--- src/rtl/muldiv_seq.sv ---
// Multi-cycle RV32M multiply/divide sequencer. It borrows the core's shared ALU for every
// add, subtract and negate, so its latency is fixed regardless of operand values.
module muldiv_seq #(
    parameter int XLEN = 32
) (
    input  logic            clk,
    input  logic            rst,
    input  logic            start,
    input  logic [2:0]      op,
    input  logic [XLEN-1:0] a,
    input  logic [XLEN-1:0] b,
    output logic            busy,
    output logic            done,
    output logic [XLEN-1:0] result,
    output logic [3:0]      alu_func,
    output logic [XLEN-1:0] alu_in0,
    output logic [XLEN-1:0] alu_in1,
    input  logic [XLEN-1:0] alu_out
);

    typedef enum logic [2:0] {
        S_IDLE, S_NEGA, S_NEGB, S_LOOP, S_NEGR, S_DONE
    } state_t;

    localparam logic [3:0] ALU_ADD = 4'b0000;
    localparam logic [3:0] ALU_SUB = 4'b1000;

    state_t          state_q, state_d;
    logic [2:0]      op_q, op_d;
    logic            sa_q, sa_d, sb_q, sb_d;
    logic            bzero_q, bzero_d;
    logic [XLEN-1:0] a_q, a_d;      // MUL multiplicand / divide dividend-quotient
    logic [XLEN-1:0] b_q, b_d;      // MUL multiplier / divisor
    logic [XLEN-1:0] p_q, p_d;      // MUL accumulator / divide remainder
    logic [4:0]      cnt_q, cnt_d;
    logic            busy_q, busy_d, done_q, done_d;
    logic [XLEN-1:0] result_q, result_d;

    logic            is_mul, is_rem, is_quot, is_illegal, neg_r;
    logic [XLEN-1:0] rem_shift, neg_src;
    logic            rem_ge;

    assign is_mul     = (op_q == 3'b000);
    assign is_quot    = op_q[2] & ~op_q[1];
    assign is_rem     = op_q[2] &  op_q[1];
    assign is_illegal = ~op_q[2] & (op_q[1:0] != 2'b00);
    assign neg_r      = is_rem ? sa_q : (is_quot & (sa_q ^ sb_q));
    assign neg_src    = is_quot ? a_q : p_q;
    assign rem_shift  = {p_q[XLEN-2:0], a_q[XLEN-1]};
    assign rem_ge     = (rem_shift >= b_q);

    // ALU drive is decoded from state registers only, so alu_out settles within the cycle.
    always_comb begin
        // NOTE: every combinational output gets a default first; a path that skips an
        // assignment would otherwise infer a latch.
        alu_func = ALU_ADD;
        alu_in0  = '0;
        alu_in1  = '0;
        unique case (state_q)
            S_NEGA: begin alu_func = ALU_SUB; alu_in1 = a_q; end
            S_NEGB: begin alu_func = ALU_SUB; alu_in1 = b_q; end
            S_LOOP: begin
                if (is_mul) begin
                    alu_in0 = p_q;
                    alu_in1 = a_q;
                end else begin
                    alu_func = ALU_SUB;
                    alu_in0  = rem_shift;
                    alu_in1  = b_q;
                end
            end
            S_NEGR: begin
                if (neg_r) begin
                    alu_func = ALU_SUB;
                    alu_in1  = neg_src;
                end else begin
                    alu_in0 = neg_src;
                end
            end
            default: ;
        endcase
    end

    always_comb begin
        // NOTE: blocking assignments here; only the register process below uses <=.
        state_d  = state_q;
        op_d     = op_q;
        sa_d     = sa_q;
        sb_d     = sb_q;
        bzero_d  = bzero_q;
        a_d      = a_q;
        b_d      = b_q;
        p_d      = p_q;
        cnt_d    = cnt_q;
        result_d = result_q;
        unique case (state_q)
            S_IDLE: begin
                if (start) begin
                    op_d    = op;
                    sa_d    = op[2] & ~op[0] & a[XLEN-1];
                    sb_d    = op[2] & ~op[0] & b[XLEN-1];
                    bzero_d = (b == '0);
                    a_d     = a;
                    b_d     = b;
                    p_d     = '0;
                    state_d = S_NEGA;
                end
            end
            S_NEGA: begin
                if (sa_q) a_d = alu_out;
                state_d = S_NEGB;
            end
            S_NEGB: begin
                if (sb_q) b_d = alu_out;
                cnt_d   = '0;
                state_d = S_LOOP;
            end
            S_LOOP: begin
                if (is_mul) begin
                    if (b_q[0]) p_d = alu_out;
                    a_d = a_q << 1;
                    b_d = b_q >> 1;
                end else begin
                    p_d = rem_ge ? alu_out : rem_shift;
                    a_d = {a_q[XLEN-2:0], rem_ge};
                end
                cnt_d = cnt_q + 5'd1;
                if (cnt_q == 5'd31) state_d = S_NEGR;
            end
            S_NEGR: begin
                // Signed overflow (MIN / -1) and remainder-by-zero already fall out of the
                // magnitude datapath; only quotient-by-zero and illegal ops need forcing.
                if (is_illegal)             result_d = '0;
                else if (is_quot & bzero_q) result_d = '1;
                else                        result_d = alu_out;
                state_d = S_DONE;
            end
            S_DONE:  state_d = S_IDLE;
            default: state_d = S_IDLE;
        endcase
        busy_d = (state_d == S_NEGA) || (state_d == S_NEGB) ||
                 (state_d == S_LOOP) || (state_d == S_NEGR);
        done_d = (state_d == S_DONE);
    end

    always_ff @(posedge clk or posedge rst) begin
        if (rst) begin
            state_q  <= S_IDLE;
            op_q     <= '0;
            sa_q     <= 1'b0;
            sb_q     <= 1'b0;
            bzero_q  <= 1'b0;
            a_q      <= '0;
            b_q      <= '0;
            p_q      <= '0;
            cnt_q    <= '0;
            busy_q   <= 1'b0;
            done_q   <= 1'b0;
            result_q <= '0;
        end else begin
            state_q  <= state_d;
            op_q     <= op_d;
            sa_q     <= sa_d;
            sb_q     <= sb_d;
            bzero_q  <= bzero_d;
            a_q      <= a_d;
            b_q      <= b_d;
            p_q      <= p_d;
            cnt_q    <= cnt_d;
            busy_q   <= busy_d;
            done_q   <= done_d;
            result_q <= result_d;
        end
    end

    assign busy   = busy_q;
    assign done   = done_q;
    assign result = result_q;

endmodule
--- config.mk ---
export PLATFORM = ihp-sg13g2
export DESIGN_NAME = muldiv_seq
export DESIGN_NICKNAME = d
export VERILOG_FILES = /design/src/rtl/muldiv_seq.sv
export SDC_FILE = /design/constraint.sdc
export NUM_CORES = 1
export LEC_CHECK = 0
export BUFFER_PORTS_ARGS = -buffer_cell sg13g2_buf_1
export CELL_PAD_IN_SITES_DETAIL_PLACEMENT = 1
export CELL_PAD_IN_SITES_GLOBAL_PLACEMENT = 2
export CORE_ASPECT_RATIO = 0.7
export CORE_MARGIN = 20
export CORE_UTILIZATION = 40
export DETAILED_ROUTE_END_ITERATION = 12
export GPL_TIMING_DRIVEN = 0
export PLACE_DENSITY_LB_ADDON = 0.15
export SKIP_CTS_REPAIR_TIMING = 1
export SLEW_MARGIN = 40
export SYNTH_ARGS = -nofsm -noshare
export SYNTH_HDL_FRONTEND = slang
export SYNTH_SLANG_ARGS = --single-unit
--- constraint.sdc ---
create_clock -name clk -period 6.98 [get_ports clk]
set_clock_uncertainty 0.1 [all_clocks]
set_input_delay 0 -clock clk [delete_from_list [all_inputs] [get_ports clk]]
set_output_delay 0 -clock clk [all_outputs]
set_load 0.01 [all_outputs]
==> results of run 1 <==
stage by stage:
| step | hold slack [ns] | cell area (µm²) | total power [W] |
|---|---|---|---|
| global placement | 0.0819 | 20600 | 0.00342 |
| detailed placement | 0.0958 | 21400 | 0.00350 |
| global route | 0.0433 | 24900 | 0.00483 |
| floorplan | -0.000373 | 19100 | 0.00295 |
| finish | 0.0773 | 24900 | 0.00463 |
| CTS | -0.324 | 23000 | 0.00452 |
critical path, stage by stage (launching register included):
cell      delay (ns)
dfrbpq_1        0.22
buf_16          0.10
xnor2_1         0.08
nand4_1         0.30
nor4_2          0.21
nand3b_1        0.17
or4_1           0.23
and4_2          0.14
buf_16          0.08
buf_1           0.32
buf_16          0.17
buf_1           0.20
nand3b_1        0.17
nand3_1         0.07
state kept, by name (all words and copies together), names as in the netlist:
signal	count
a_q	32
b_q	32
p_q	32
result	32
cnt_q	5
op_q	3
state_q	3
busy	1
bzero_q	1
done	1
sa_q	1
sb_q	1
layout by cell type (no fill, tap or decap), types with 5 or more instances in the layout:
cell type      count
nor2_1            44
a221oi_1           7
nand3b_1          33
a21oi_1           78
nand2b_1          42
buf_2             19
nand2_1          184
a21o_1             6
mux2_1           118
dlygate4sd3_1    114
a22oi_1           37
nor2b_1           83
xnor2_1           11
nand4_1            7
buf_1            405
o21ai_1          191
inv_1             32
buf_8             60
nor3_1             5
nand3_1          105
nor4_1             9
dfrbpq_1         144
buf_16            27
cell families (layout without fill, tap and decap cells):
group,Yosys count,in the layout,share of synthesized area [%]
other,1,3,0.0380
XOR/XNOR,11,11,0.837
AND/OR/NAND/NOR,530,530,24.3
flip-flops,144,144,37.0
buffers and inverters,163,662,10.8
multiplexers,118,118,11.2
AO/OA/AOI/OAI,319,319,15.8
path summary, 6_finish.rpt:
path,endpoint,slack (ns),cells after the start
max in group asynchronous,a_q[30]$_DFFE_PP0P_,6.11,6
min in group asynchronous,result[16]$_DFFE_PP0P_,0.14,4
setup reg to reg,p_q[4]$_DFFE_PP0P_,4.28,13
setup / recovery,p_q[4]$_DFFE_PP0P_,4.28,13
hold / removal,op_q[1]$_DFFE_PP0P_,0.08,3
hold reg to reg,result[15]$_DFFE_PP0P_,0.18,2
power groups by stage:
stage	Sequential [W]	Clock, W	Combinational (W)
floorplan	0.00162	0	0.00133
global placement	0.00168	0	0.00174
detailed placement	0.00167	0	0.00183
CTS	0.00166	0.00102	0.00184
global route	0.00169	0.00106	0.00209
finish	0.00167	0.00102	0.00194
area by class of cell:
type	count	area [µm²]	area share, %
plain buffers	145	1970	7.91
clock buffers	49	1500	6.05
clock inverters	16	87.1	0.350
inverters	18	102	0.408
multi-input cells	978	9960	40.0
flip-flops and latches	144	7050	28.4
tie cells	3	21.8	0.0875
repair buffers	434	4180	16.8
layer usage:
layer	wire length [µm]	up-vias	GRT usage, %
Metal1	-	5553	-
Metal2	33200	5640	29.1
Metal3	35400	395	24.8
Metal4	3080	15	0.130
Metal5	163	-	0
==> load_flow_metrics.sql, run 1 <==
INSERT INTO impl_metrics (metric_group, metric, value, unit) VALUES
('run_status', 'status', 'finished, violations left', ''),
('run_status', 'failed_checks', 'max-fanout violations', ''),
('cells_and_area', 'fin_util', '53.7', '%'),
('synthesis', 'yosys.cell_count.top_type', 'o21ai_1', ''),
('timing', 'slew_violations', '0', ''),
('worst_setup_path', 'kind_of_critical_path', 'reg2reg', ''),
('synthesis', 'synth.area.top_cells', 'dfrbpq_1, mux2_1, o21ai_1', ''),
('timing', 'actual_transition_at_the_worst_max_transition_pin', '0.484', 'ns'),
('timing', 'fmax', '0.371', 'GHz'),
('timing', 'slew_headroom', '80.7', '%'),
('clocking', 'cts_root_buffer', 'buf_8', ''),
('placement', 'port_buffer_count', '200', ''),
('clocking', 'clk-insertion-delay-late', '0.38', 'ns'),
('worst_setup_path', 'critical_path_rt', '7.13', 'ns'),
('cells_and_area', 'design.final.nets', '1875', ''),
('cells_and_area', 'insertedDiodeCount', '0', ''),
('routing', 'viasPerCell', '6.49', ''),
('synthesis', 'synth_ff_type', 'dfrbpq_1', ''),
('pwr', 'share_clk_of_total_power', '22.1', '%'),
('routing', 'dr_total_vias', '11600', ''),
('worst_setup_path', 'worstSetupStartpoint', 'p_q[24]$_DFFE_PP0P_', ''),
('hold_path', 'worstHoldPathType', 'in2reg', ''),
('synthesis', 'synth_seq_area_share', '37.0', '%'),
('floorplan', 'placement_rows', '47', ''),
('synthesis', 'number_of_warnings_printed_during_yosys_synthesis', '1', ''),
('synthesis', 'post_synth_inst_count', '1286', ''),
('clocking', 'cts-htree-levels', '5', ''),
('grt', 'first_global_vias', '11700', ''),
('routing', 'wl', '71.8', 'mm'),
('pwr', 'share_comb_of_total_power', '41.9', '%'),
('synthesis', 'synth-seq-cells', '144', ''),
('cells_and_area', 'layout-drive-gt1-share', '6.77', '%'),
('cells_and_area', 'fill_cells', '3159', ''),
('clocking', 'number_of_buffers_created_by_cts', '49', ''),
('pwr', 'ir_drop', '3.48', 'mV'),
('synthesis', 'netlist_area', '19100', 'µm²'),
('worst_setup_path', 'crit_path_max_fanout', '8', ''),
('synthesis', 'yosys.area.top_type', 'dfrbpq_1', ''),
('grt', 'gr_ovfl_total', '0', ''),
('timing', 'fanout_violations', '1', ''),
('grt', 'grt_first_pass_wirelength', '98.4', 'mm'),
('synthesis', 'yosys.cell_types.count', '33', ''),
('clocking', 'clock_tree_from_tritoncts', 'done', ''),
('routing', 'ant_nets', '0', ''),
('floorplan', 'floorplan.initialDensity', '41.2', '%'),
('timing', 'grt_setup_unrepaired', 'false', ''),
('timing', 'setup_viol_count_final', '0', ''),
('placement', 'dp_cells', '1608', ''),
('worst_setup_path', 'worst_setup_path_end_kind', 'flip-flop', ''),
('worst_setup_path', 'timing.rr.start', 'p_q[24]$_DFFE_PP0P_', ''),
('floorplan', 'design.die.area', '67100', 'µm²'),
('cells_and_area', 'number_of_standard_cells_in_the_layout_taps_in_and_fillers_out', '1787', ''),
('synthesis', 'postSynthAreaPerCell', '14.8', 'µm²'),
('timing', 'finalWorstPathRequiredPeriod', '2.70', 'ns'),
('timing', 'hold_viol_final', '0', ''),
('placement', 'detailed_place_hpwl', '56.1', 'mm'),
('pwr', 'pwr_density_cell', '186', 'nW/µm²'),
('run', 'number_of_violations_of_the_max_capacitance_limit', '0', ''),
('clocking', 'cts_sinks', '144', ''),
('synthesis', 'synth.top_cell.area_share', '37.0', '%'),
('pwr', 'power.switching_fraction', '30.7', '%'),
('worst_setup_path', 'setup.worst_path.start_class', 'flip-flop', ''),
('placement', 'gp_routability_congestion', '0.520', ''),
('timing', 'fin_tns_setup', '0', 'ns'),
('floorplan', 'design.core.area', '46300', 'µm²'),
('worst_setup_path', 'worst_ep_arrival_time', '2.85', 'ns'),
('floorplan', 'floorplan.die.width', '301', 'µm'),
('timing', 'share_of_the_clock_period_used_by_the_worst_path_after_layout', '38.7', '%'),
('cells_and_area', 'synth_to_final_area_change', '30.3', '%'),
('floorplan', 'dieHeight', '223', 'µm'),
('routing', 'drt_pass1_iterations', '4', '');
Note: power is estimated with default switching activity, not from simulation.
==> inputs of run 2 (changes only) <==
Settings changed: CORE_UTILIZATION 40 to 33.
Clock period 6.98 ns to 2.27 ns, I/O delays scaled along.
==> run 2 against run 1 <==
Effect of this change: the flow still finishes with violations (max-fanout violations); hold slack gained 0.028 ns; flip-flop and latch count stayed put; global-route usage fell by 1.6 points; worst setup slack lost 4.2 ns; critical path depth is 1 higher; critical path type unchanged.
==> load_flow_metrics.sql, run 2 (same netlist as run 1, synthesis figures left out) <==
INSERT INTO impl_metrics (metric_group, metric, value, unit) VALUES
('hold_path', 'worstHoldPathType', 'in2async', ''),
('pwr', 'power_leakage', '1980', 'nW'),
('worst_setup_path', 'worst_setup_path_end_kind', 'flip-flop', ''),
('placement', 'gp_routability_congestion', '0.527', ''),
('routing', 'routed_wire_length_per_instance', '41.5', 'µm'),
('clocking', 'clockBufferDepth', '3', ''),
('placement', 'port_buffer_count', '200', ''),
('cells_and_area', 'fin_util', '45.3', '%'),
('pwr', 'share_comb_of_total_power', '38.6', '%'),
('routing', 'drt_pass1_iterations', '5', ''),
('worst_setup_path', 'timing.critical_path.mode_cell', 'buf_16', ''),
('cells_and_area', 'layout-drive-gt1-share', '8.93', '%'),
('floorplan', 'design.die.area', '79000', 'µm²'),
('floorplan', 'floorplan.initialDensity', '33.8', '%'),
('worst_setup_path', 'kind_of_critical_path', 'reg2reg', ''),
('grt', 'initial_antenna_violation_count', '0', ''),
('clocking', 'clk-insertion-delay-late', '0.30', 'ns'),
('pwr', 'ir_drop', '10.8', 'mV'),
('timing', 'fanout_violations', '1', ''),
('routing', 'route.detailed.drc', '0', ''),
('routing', 'dr_total_vias', '11300', ''),
('cells_and_area', 'number_of_standard_cells_in_the_layout_taps_in_and_fillers_out', '1780', ''),
('floorplan', 'floorplan.io_pins', '204', ''),
('pwr', 'seqPwrFrac', '33.2', '%'),
('pwr', 'pwr_density_cell', '603', 'nW/µm²'),
('timing', 'slew_violations', '0', ''),
('worst_setup_path', 'slowest_delay', '0.28', 'ns'),
('timing', 'actual_transition_at_the_worst_max_transition_pin', '0.377', 'ns'),
('worst_setup_path', 'worst_path_max_delay_cell', 'or4_1', ''),
('grt', 'gr_ovfl_total', '0', ''),
('timing', 'fmax', '0.449', 'GHz'),
('placement', 'pre_cts_ws', '-0.375', 'ns'),
('pwr', 'cellInternalPower', '0.0108', 'W'),
('routing', 'drt_first_iter_violations', '527', ''),
('cells_and_area', 'synth_to_final_area_change', '33.9', '%'),
('clocking', 'number_of_buffers_created_by_cts', '49', ''),
('cells_and_area', 'layout_commonest_cell', 'buf_1', ''),
('run_status', 'failed_checks', 'max-fanout violations', ''),
('cells_and_area', 'most-common-layout-cells', 'buf_1, o21ai_1, nand2_1', ''),
('pwr', 'share_clk_of_total_power', '28.2', '%'),
('worst_setup_path', 'setup.worst_path.start_class', 'flip-flop', ''),
('timing', 'postLayoutSetupSlackWorst', '0.0410', 'ns'),
('worst_setup_path', 'critical_path_rt', '2.33', 'ns'),
('run', 'number_of_violations_of_the_max_capacitance_limit', '0', ''),
('timing', 'share_of_the_clock_period_used_by_the_worst_path_after_layout', '98.2', '%'),
('timing', 'finalWorstPathRequiredPeriod', '2.23', 'ns'),
('clocking', 'cts_root_buffer', 'buf_16', ''),
('floorplan', 'taps', '0', ''),
('pwr', 'netSwitchingPower', '0.00457', 'W'),
('floorplan', 'dieHeight', '241', 'µm'),
('grt', 'maximum_number_of_pins_on_one_net_before_global_route_repair', '17', ''),
('floorplan', 'floorplan.die.width', '327', 'µm'),
('floorplan', 'placement_rows', '52', ''),
('cells_and_area', 'insertedDiodeCount', '0', ''),
('timing', 'grt_setup_unrepaired', 'true', ''),
('placement', 'dp_cells', '1606', ''),
('run_status', 'status', 'finished, violations left', ''),
('timing', 'setup_viol_count_final', '0', ''),
('grt', 'grt_use_total', '11.9', '%'),
('worst_setup_path', 'crit_path_max_fanout', '8', ''),
('grt', 'grt_first_pass_wirelength', '101', 'mm'),
('worst_setup_path', 'worst_ep_arrival_time', '2.29', 'ns'),
('clocking', 'cts_sinks', '144', ''),
('clocking', 'path_clk_slew', '0.02', 'ns'),
('floorplan', 'design.core.area', '56400', 'µm²'),
('timing', 'slew_headroom', '84.9', '%'),
('grt', 'first_global_vias', '11600', ''),
('timing', 'whs', '0.105', 'ns'),
('placement', 'detailed_place_hpwl', '59.0', 'mm'),
('routing', 'viasPerCell', '6.34', ''),
('routing', 'ant_nets', '0', ''),
('cells_and_area', 'design.final.nets', '1868', ''),
('worst_setup_path', 'cp_cell_sequence', 'buf_16 > xnor2_1 > nand4_1 > buf_4 > nor4_2 > nand3b_1 > or4_1 > and4_2 > buf_16 > buf_8 > buf_16 > buf_2 > nand3_1 > nand3_1', ''),
('clocking', 'cts-htree-levels', '5', ''),
('timing', 'hold_viol_final', '0', ''),
('clocking', 'clock_tree_from_tritoncts', 'done', ''),
('routing', 'wl', '73.8', 'mm'),
('pwr', 'power.switching_fraction', '29.7', '%');
run 2: final cells by class:
| class | instances | area [µm²] |
|---|---|---|
| Timing Repair Buffer | 427 | 4110 |
| Fill cell | 3940 | 30900 |
| Inverter | 18 | 107 |
| Multi-Input combinational cell | 978 | 9990 |
| Clock inverter | 16 | 87.1 |
| Tie cell | 3 | 21.8 |
| Buffer | 145 | 1980 |
| Sequential cell | 144 | 7050 |
| Clock buffer | 49 | 2220 |
run 2: worst max-delay path: cells and delay by family (launching register included):
family | cells | cell delay (ns)
buffers and inverters | 6 | 0.62
XOR/XNOR | 1 | 0.09
AND/OR/NAND/NOR | 7 | 1.06
flip-flops | 1 | 0.21
run 2: per-layer routing:
metal,global-route usage [%],routed length [µm],vias up
Metal5,0,84,-
Metal4,0.152,1710,9
Metal3,22.0,37200,231
Metal2,25.5,34800,5501
Metal1,-,-,5540
run 2: power by group through the flow:
stage	registers (W)	clock network, W	logic [W]
after global routing	0.00519	0.00449	0.00642
after global placement	0.00514	0	0.00545
after detailed placement	0.00513	0	0.00569
after floorplan	0.00497	0	0.00408
final	0.00512	0.00435	0.00596
after CTS	0.00511	0.00436	0.00572
run 2: final timing paths:
| check | slack (ns) | start | cells after the start | endpoint |
|---|---|---|---|---|
| setup reg to reg | 0.04 | p_q[25]$_DFFE_PP0P_ | 14 | p_q[29]$_DFFE_PP0P_ |
| setup / recovery | 0.04 | p_q[25]$_DFFE_PP0P_ | 14 | p_q[29]$_DFFE_PP0P_ |
| hold / removal | 0.10 | rst | 3 | result[4]$_DFFE_PP0P_ |
| min in group clk | 0.18 | result[17]$_DFFE_PP0P_ | 2 | result[17]$_DFFE_PP0P_ |
| hold reg to reg | 0.18 | result[17]$_DFFE_PP0P_ | 2 | result[17]$_DFFE_PP0P_ |
| max in group asynchronous | 1.15 | rst | 6 | a_q[9]$_DFFE_PP0P_ |
run 2: per-stage QoR:
stage	setup TNS (ns)	cell area (µm²)	power, W
after floorplan	0	19100	0.00904
after global placement	-8.30	20600	0.0106
after detailed placement	-7.02	21400	0.0108
after CTS	-16.06	23700	0.0152
after global routing	-0.0692	25600	0.0161
final	0	25600	0.0154
==> inputs of run 3 (changes only) <==
Settings changed: SETUP_SLACK_MARGIN set to 0.4.
==> run 3 against run 2 <==
Effect of this change: critical path type unchanged; register-to-register slack improved by 0.13 ns; combinational power increased by 11%; final area increased by 3.7%; sequential share of layout area decreased by 0.96 points; largest cell class unchanged; via count increased by 0.30%; the run still ends with max-fanout violations unresolved.
==> load_flow_metrics.sql, run 3 (same netlist as run 1, synthesis figures left out) <==
INSERT INTO impl_metrics (metric_group, metric, value, unit) VALUES
('pwr', 'power_leakage', '1940', 'nW'),
('timing', 'grt_setup_unrepaired', 'true', ''),
('grt', 'initial_antenna_violation_count', '0', ''),
('timing', 'fin_tns_setup', '0', 'ns'),
('timing', 'setup_viol_count_final', '0', ''),
('cells_and_area', 'fill_cells', '3871', ''),
('pwr', 'seqPwrFrac', '31.9', '%'),
('placement', 'detailed_place_hpwl', '59.0', 'mm'),
('hold_path', 'worstHoldPathType', 'in2async', ''),
('pwr', 'share_clk_of_total_power', '27.1', '%'),
('clocking', 'cts-htree-levels', '5', ''),
('placement', 'gp_routability_congestion', '0.527', ''),
('cells_and_area', 'cell_area_after_layout', '26500', 'µm²'),
('clocking', 'clk-insertion-delay-late', '0.31', 'ns'),
('timing', 'finalWorstPathRequiredPeriod', '2.10', 'ns'),
('worst_setup_path', 'worst_path_max_delay_cell', 'or4_1', ''),
('timing', 'whs', '0.0976', 'ns'),
('floorplan', 'placement_rows', '52', ''),
('pwr', 'ir_drop', '11.0', 'mV'),
('clocking', 'path_clk_slew', '0.02', 'ns'),
('routing', 'drt_pass1_iterations', '4', ''),
('run', 'number_of_violations_of_the_max_capacitance_limit', '0', ''),
('worst_setup_path', 'critical_path_rt', '2.34', 'ns'),
('cells_and_area', 'synth_to_final_area_change', '38.9', '%'),
('grt', 'grt_use_total', '11.9', '%'),
('cells_and_area', 'insertedDiodeCount', '0', ''),
('timing', 'slew_violations', '0', ''),
('grt', 'grt_first_pass_wirelength', '101', 'mm'),
('worst_setup_path', 'setup.worst_path.start_class', 'flip-flop', ''),
('timing', 'share_of_the_clock_period_used_by_the_worst_path_after_layout', '92.6', '%'),
('routing', 'wl', '74.3', 'mm'),
('worst_setup_path', 'kind_of_critical_path', 'reg2reg', ''),
('pwr', 'power.switching_fraction', '29.1', '%'),
('clocking', 'cts_root_buffer', 'buf_16', ''),
('routing', 'detailed_routed_wire_length_on_metal3', '37.2', 'mm'),
('floorplan', 'dieHeight', '241', 'µm'),
('run_status', 'failed_checks', 'max-fanout violations', ''),
('pwr', 'pwr_density_cell', '606', 'nW/µm²'),
('clocking', 'clock_tree_from_tritoncts', 'done', ''),
('timing', 'fanout_violations', '1', ''),
('cells_and_area', 'layout_commonest_cell', 'buf_1', ''),
('timing', 'actual_transition_at_the_worst_max_transition_pin', '0.379', 'ns'),
('routing', 'route.detailed.drc', '0', ''),
('timing', 'hold_viol_final', '0', ''),
('routing', 'routed_wire_length_per_instance', '41.3', 'µm'),
('pwr', 'netSwitchingPower', '0.00468', 'W'),
('timing', 'fmax', '0.476', 'GHz'),
('cells_and_area', 'layout-drive-gt1-share', '12.6', '%'),
('routing', 'dr_total_vias', '11300', ''),
('worst_setup_path', 'worst_ep_arrival_time', '2.17', 'ns'),
('floorplan', 'design.die.area', '79000', 'µm²'),
('worst_setup_path', 'worst_setup_path_end_kind', 'flip-flop', ''),
('floorplan', 'floorplan.initialDensity', '33.8', '%'),
('timing', 'slew_headroom', '84.9', '%'),
('worst_setup_path', 'slowest_delay', '0.28', 'ns'),
('worst_setup_path', 'crit_path_max_fanout', '8', ''),
('routing', 'metal2_length', '35.1', 'mm'),
('floorplan', 'floorplan.io_pins', '204', ''),
('grt', 'first_global_vias', '11600', ''),
('routing', 'metal4WireLength', '2.00', 'mm'),
('pwr', 'share_comb_of_total_power', '41.0', '%'),
('worst_setup_path', 'cp_cell_sequence', 'buf_16 > xnor2_1 > nand4_1 > buf_4 > nor4_2 > nand3b_1 > or4_1 > and4_2 > buf_16 > buf_16 > buf_16 > buf_16 > nand3b_1 > nand3_1', ''),
('cells_and_area', 'most-common-layout-cells', 'buf_1, o21ai_1, nand2_1', ''),
('routing', 'drt_first_iter_violations', '488', ''),
('clocking', 'cts_sinks', '144', ''),
('cells_and_area', 'design.final.nets', '1884', ''),
('worst_setup_path', 'timing.critical_path.mode_cell', 'buf_16', ''),
('routing', 'ant_nets', '0', ''),
('routing', 'viasPerCell', '6.30', ''),
('clocking', 'number_of_buffers_created_by_cts', '49', ''),
('floorplan', 'design.core.area', '56400', 'µm²'),
('floorplan', 'floorplan.die.width', '327', 'µm'),
('floorplan', 'taps', '0', ''),
('grt', 'maximum_number_of_pins_on_one_net_before_global_route_repair', '17', ''),
('pwr', 'cellInternalPower', '0.0114', 'W'),
('grt', 'gr_ovfl_total', '0', ''),
('placement', 'port_buffer_count', '200', ''),
('clocking', 'clockBufferDepth', '3', ''),
('run_status', 'status', 'finished, violations left', ''),
('placement', 'placed_instance_area', '21400', 'µm²'),
('worst_setup_path', 'r2r.worst_path.cells', '14', '');
-- run 3: layout make-up --
class                      instances  area, µm²  share of cell area, %
multi-input combinational        978      10000                   37.7
buffer                           145       2160                   8.16
sequential                       144       7060                   26.6
tie                                3       21.8                 0.0821
clock buffer                      49       2220                   8.38
timing repair buffer             443       4850                   18.3
inverter                          18        107                  0.404
clock inverter                    16       87.1                  0.328
-- run 3: final timing paths --
path                                     endpoint  slack (ns)                   start
hold reg to reg            result[17]$_DFFE_PP0P_        0.18  result[17]$_DFFE_PP0P_
setup reg to reg              p_q[17]$_DFFE_PP0P_        0.17     b_q[31]$_DFFE_PP0P_
max in group asynchronous     p_q[10]$_DFFE_PP0P_        1.15                     rst
min in group clk           result[17]$_DFFE_PP0P_        0.18  result[17]$_DFFE_PP0P_
setup / recovery              p_q[17]$_DFFE_PP0P_        0.17     b_q[31]$_DFFE_PP0P_
hold / removal              result[4]$_DFFE_PP0P_         0.1                     rst
-- run 3: critical path: cells and delay by family (launching register included) --
family | cells | cell delay, ns
buffers and inverters | 6 | 0.51
and+or+nand+nor | 7 | 1.07
xor gates and xnor gates | 1 | 0.08
DFF | 1 | 0.20
-- run 3: power groups by stage --
| stage | clock, W | combinational (W) | sequential (W) |
|---|---|---|---|
| after global routing | 0.00449 | 0.00706 | 0.00520 |
| after global placement | 0 | 0.00545 | 0.00514 |
| after floorplan | 0 | 0.00408 | 0.00497 |
| after detailed placement | 0 | 0.00569 | 0.00513 |
| after CTS | 0.00436 | 0.00572 | 0.00511 |
| final | 0.00436 | 0.00659 | 0.00513 |
-- run 3: layer usage --
layer / vias up / share of wire, % / global-route usage, %
Metal2: 5491 / 47 / 25.5
Metal4: 7 / 2.7 / 0.152
Metal3: 244 / 50 / 22.0
Metal5: - / 0.067 / 0
Metal1: 5573 / - / -
-- run 3: per-stage QoR --
stage / utilization [%] / total power, W / cells / setup WS, ns
global route: 47.0 / 0.0167 / 1796 / 0.0647
detailed placement: 38.0 / 0.0108 / 1606 / -0.375
finish: 47.0 / 0.0161 / 1796 / 0.168
CTS: 42.0 / 0.0152 / 1671 / -0.391
global placement: 36.4 / 0.0106 / 1488 / -0.143
floorplan: - / 0.00904 / 1288 / 0.686
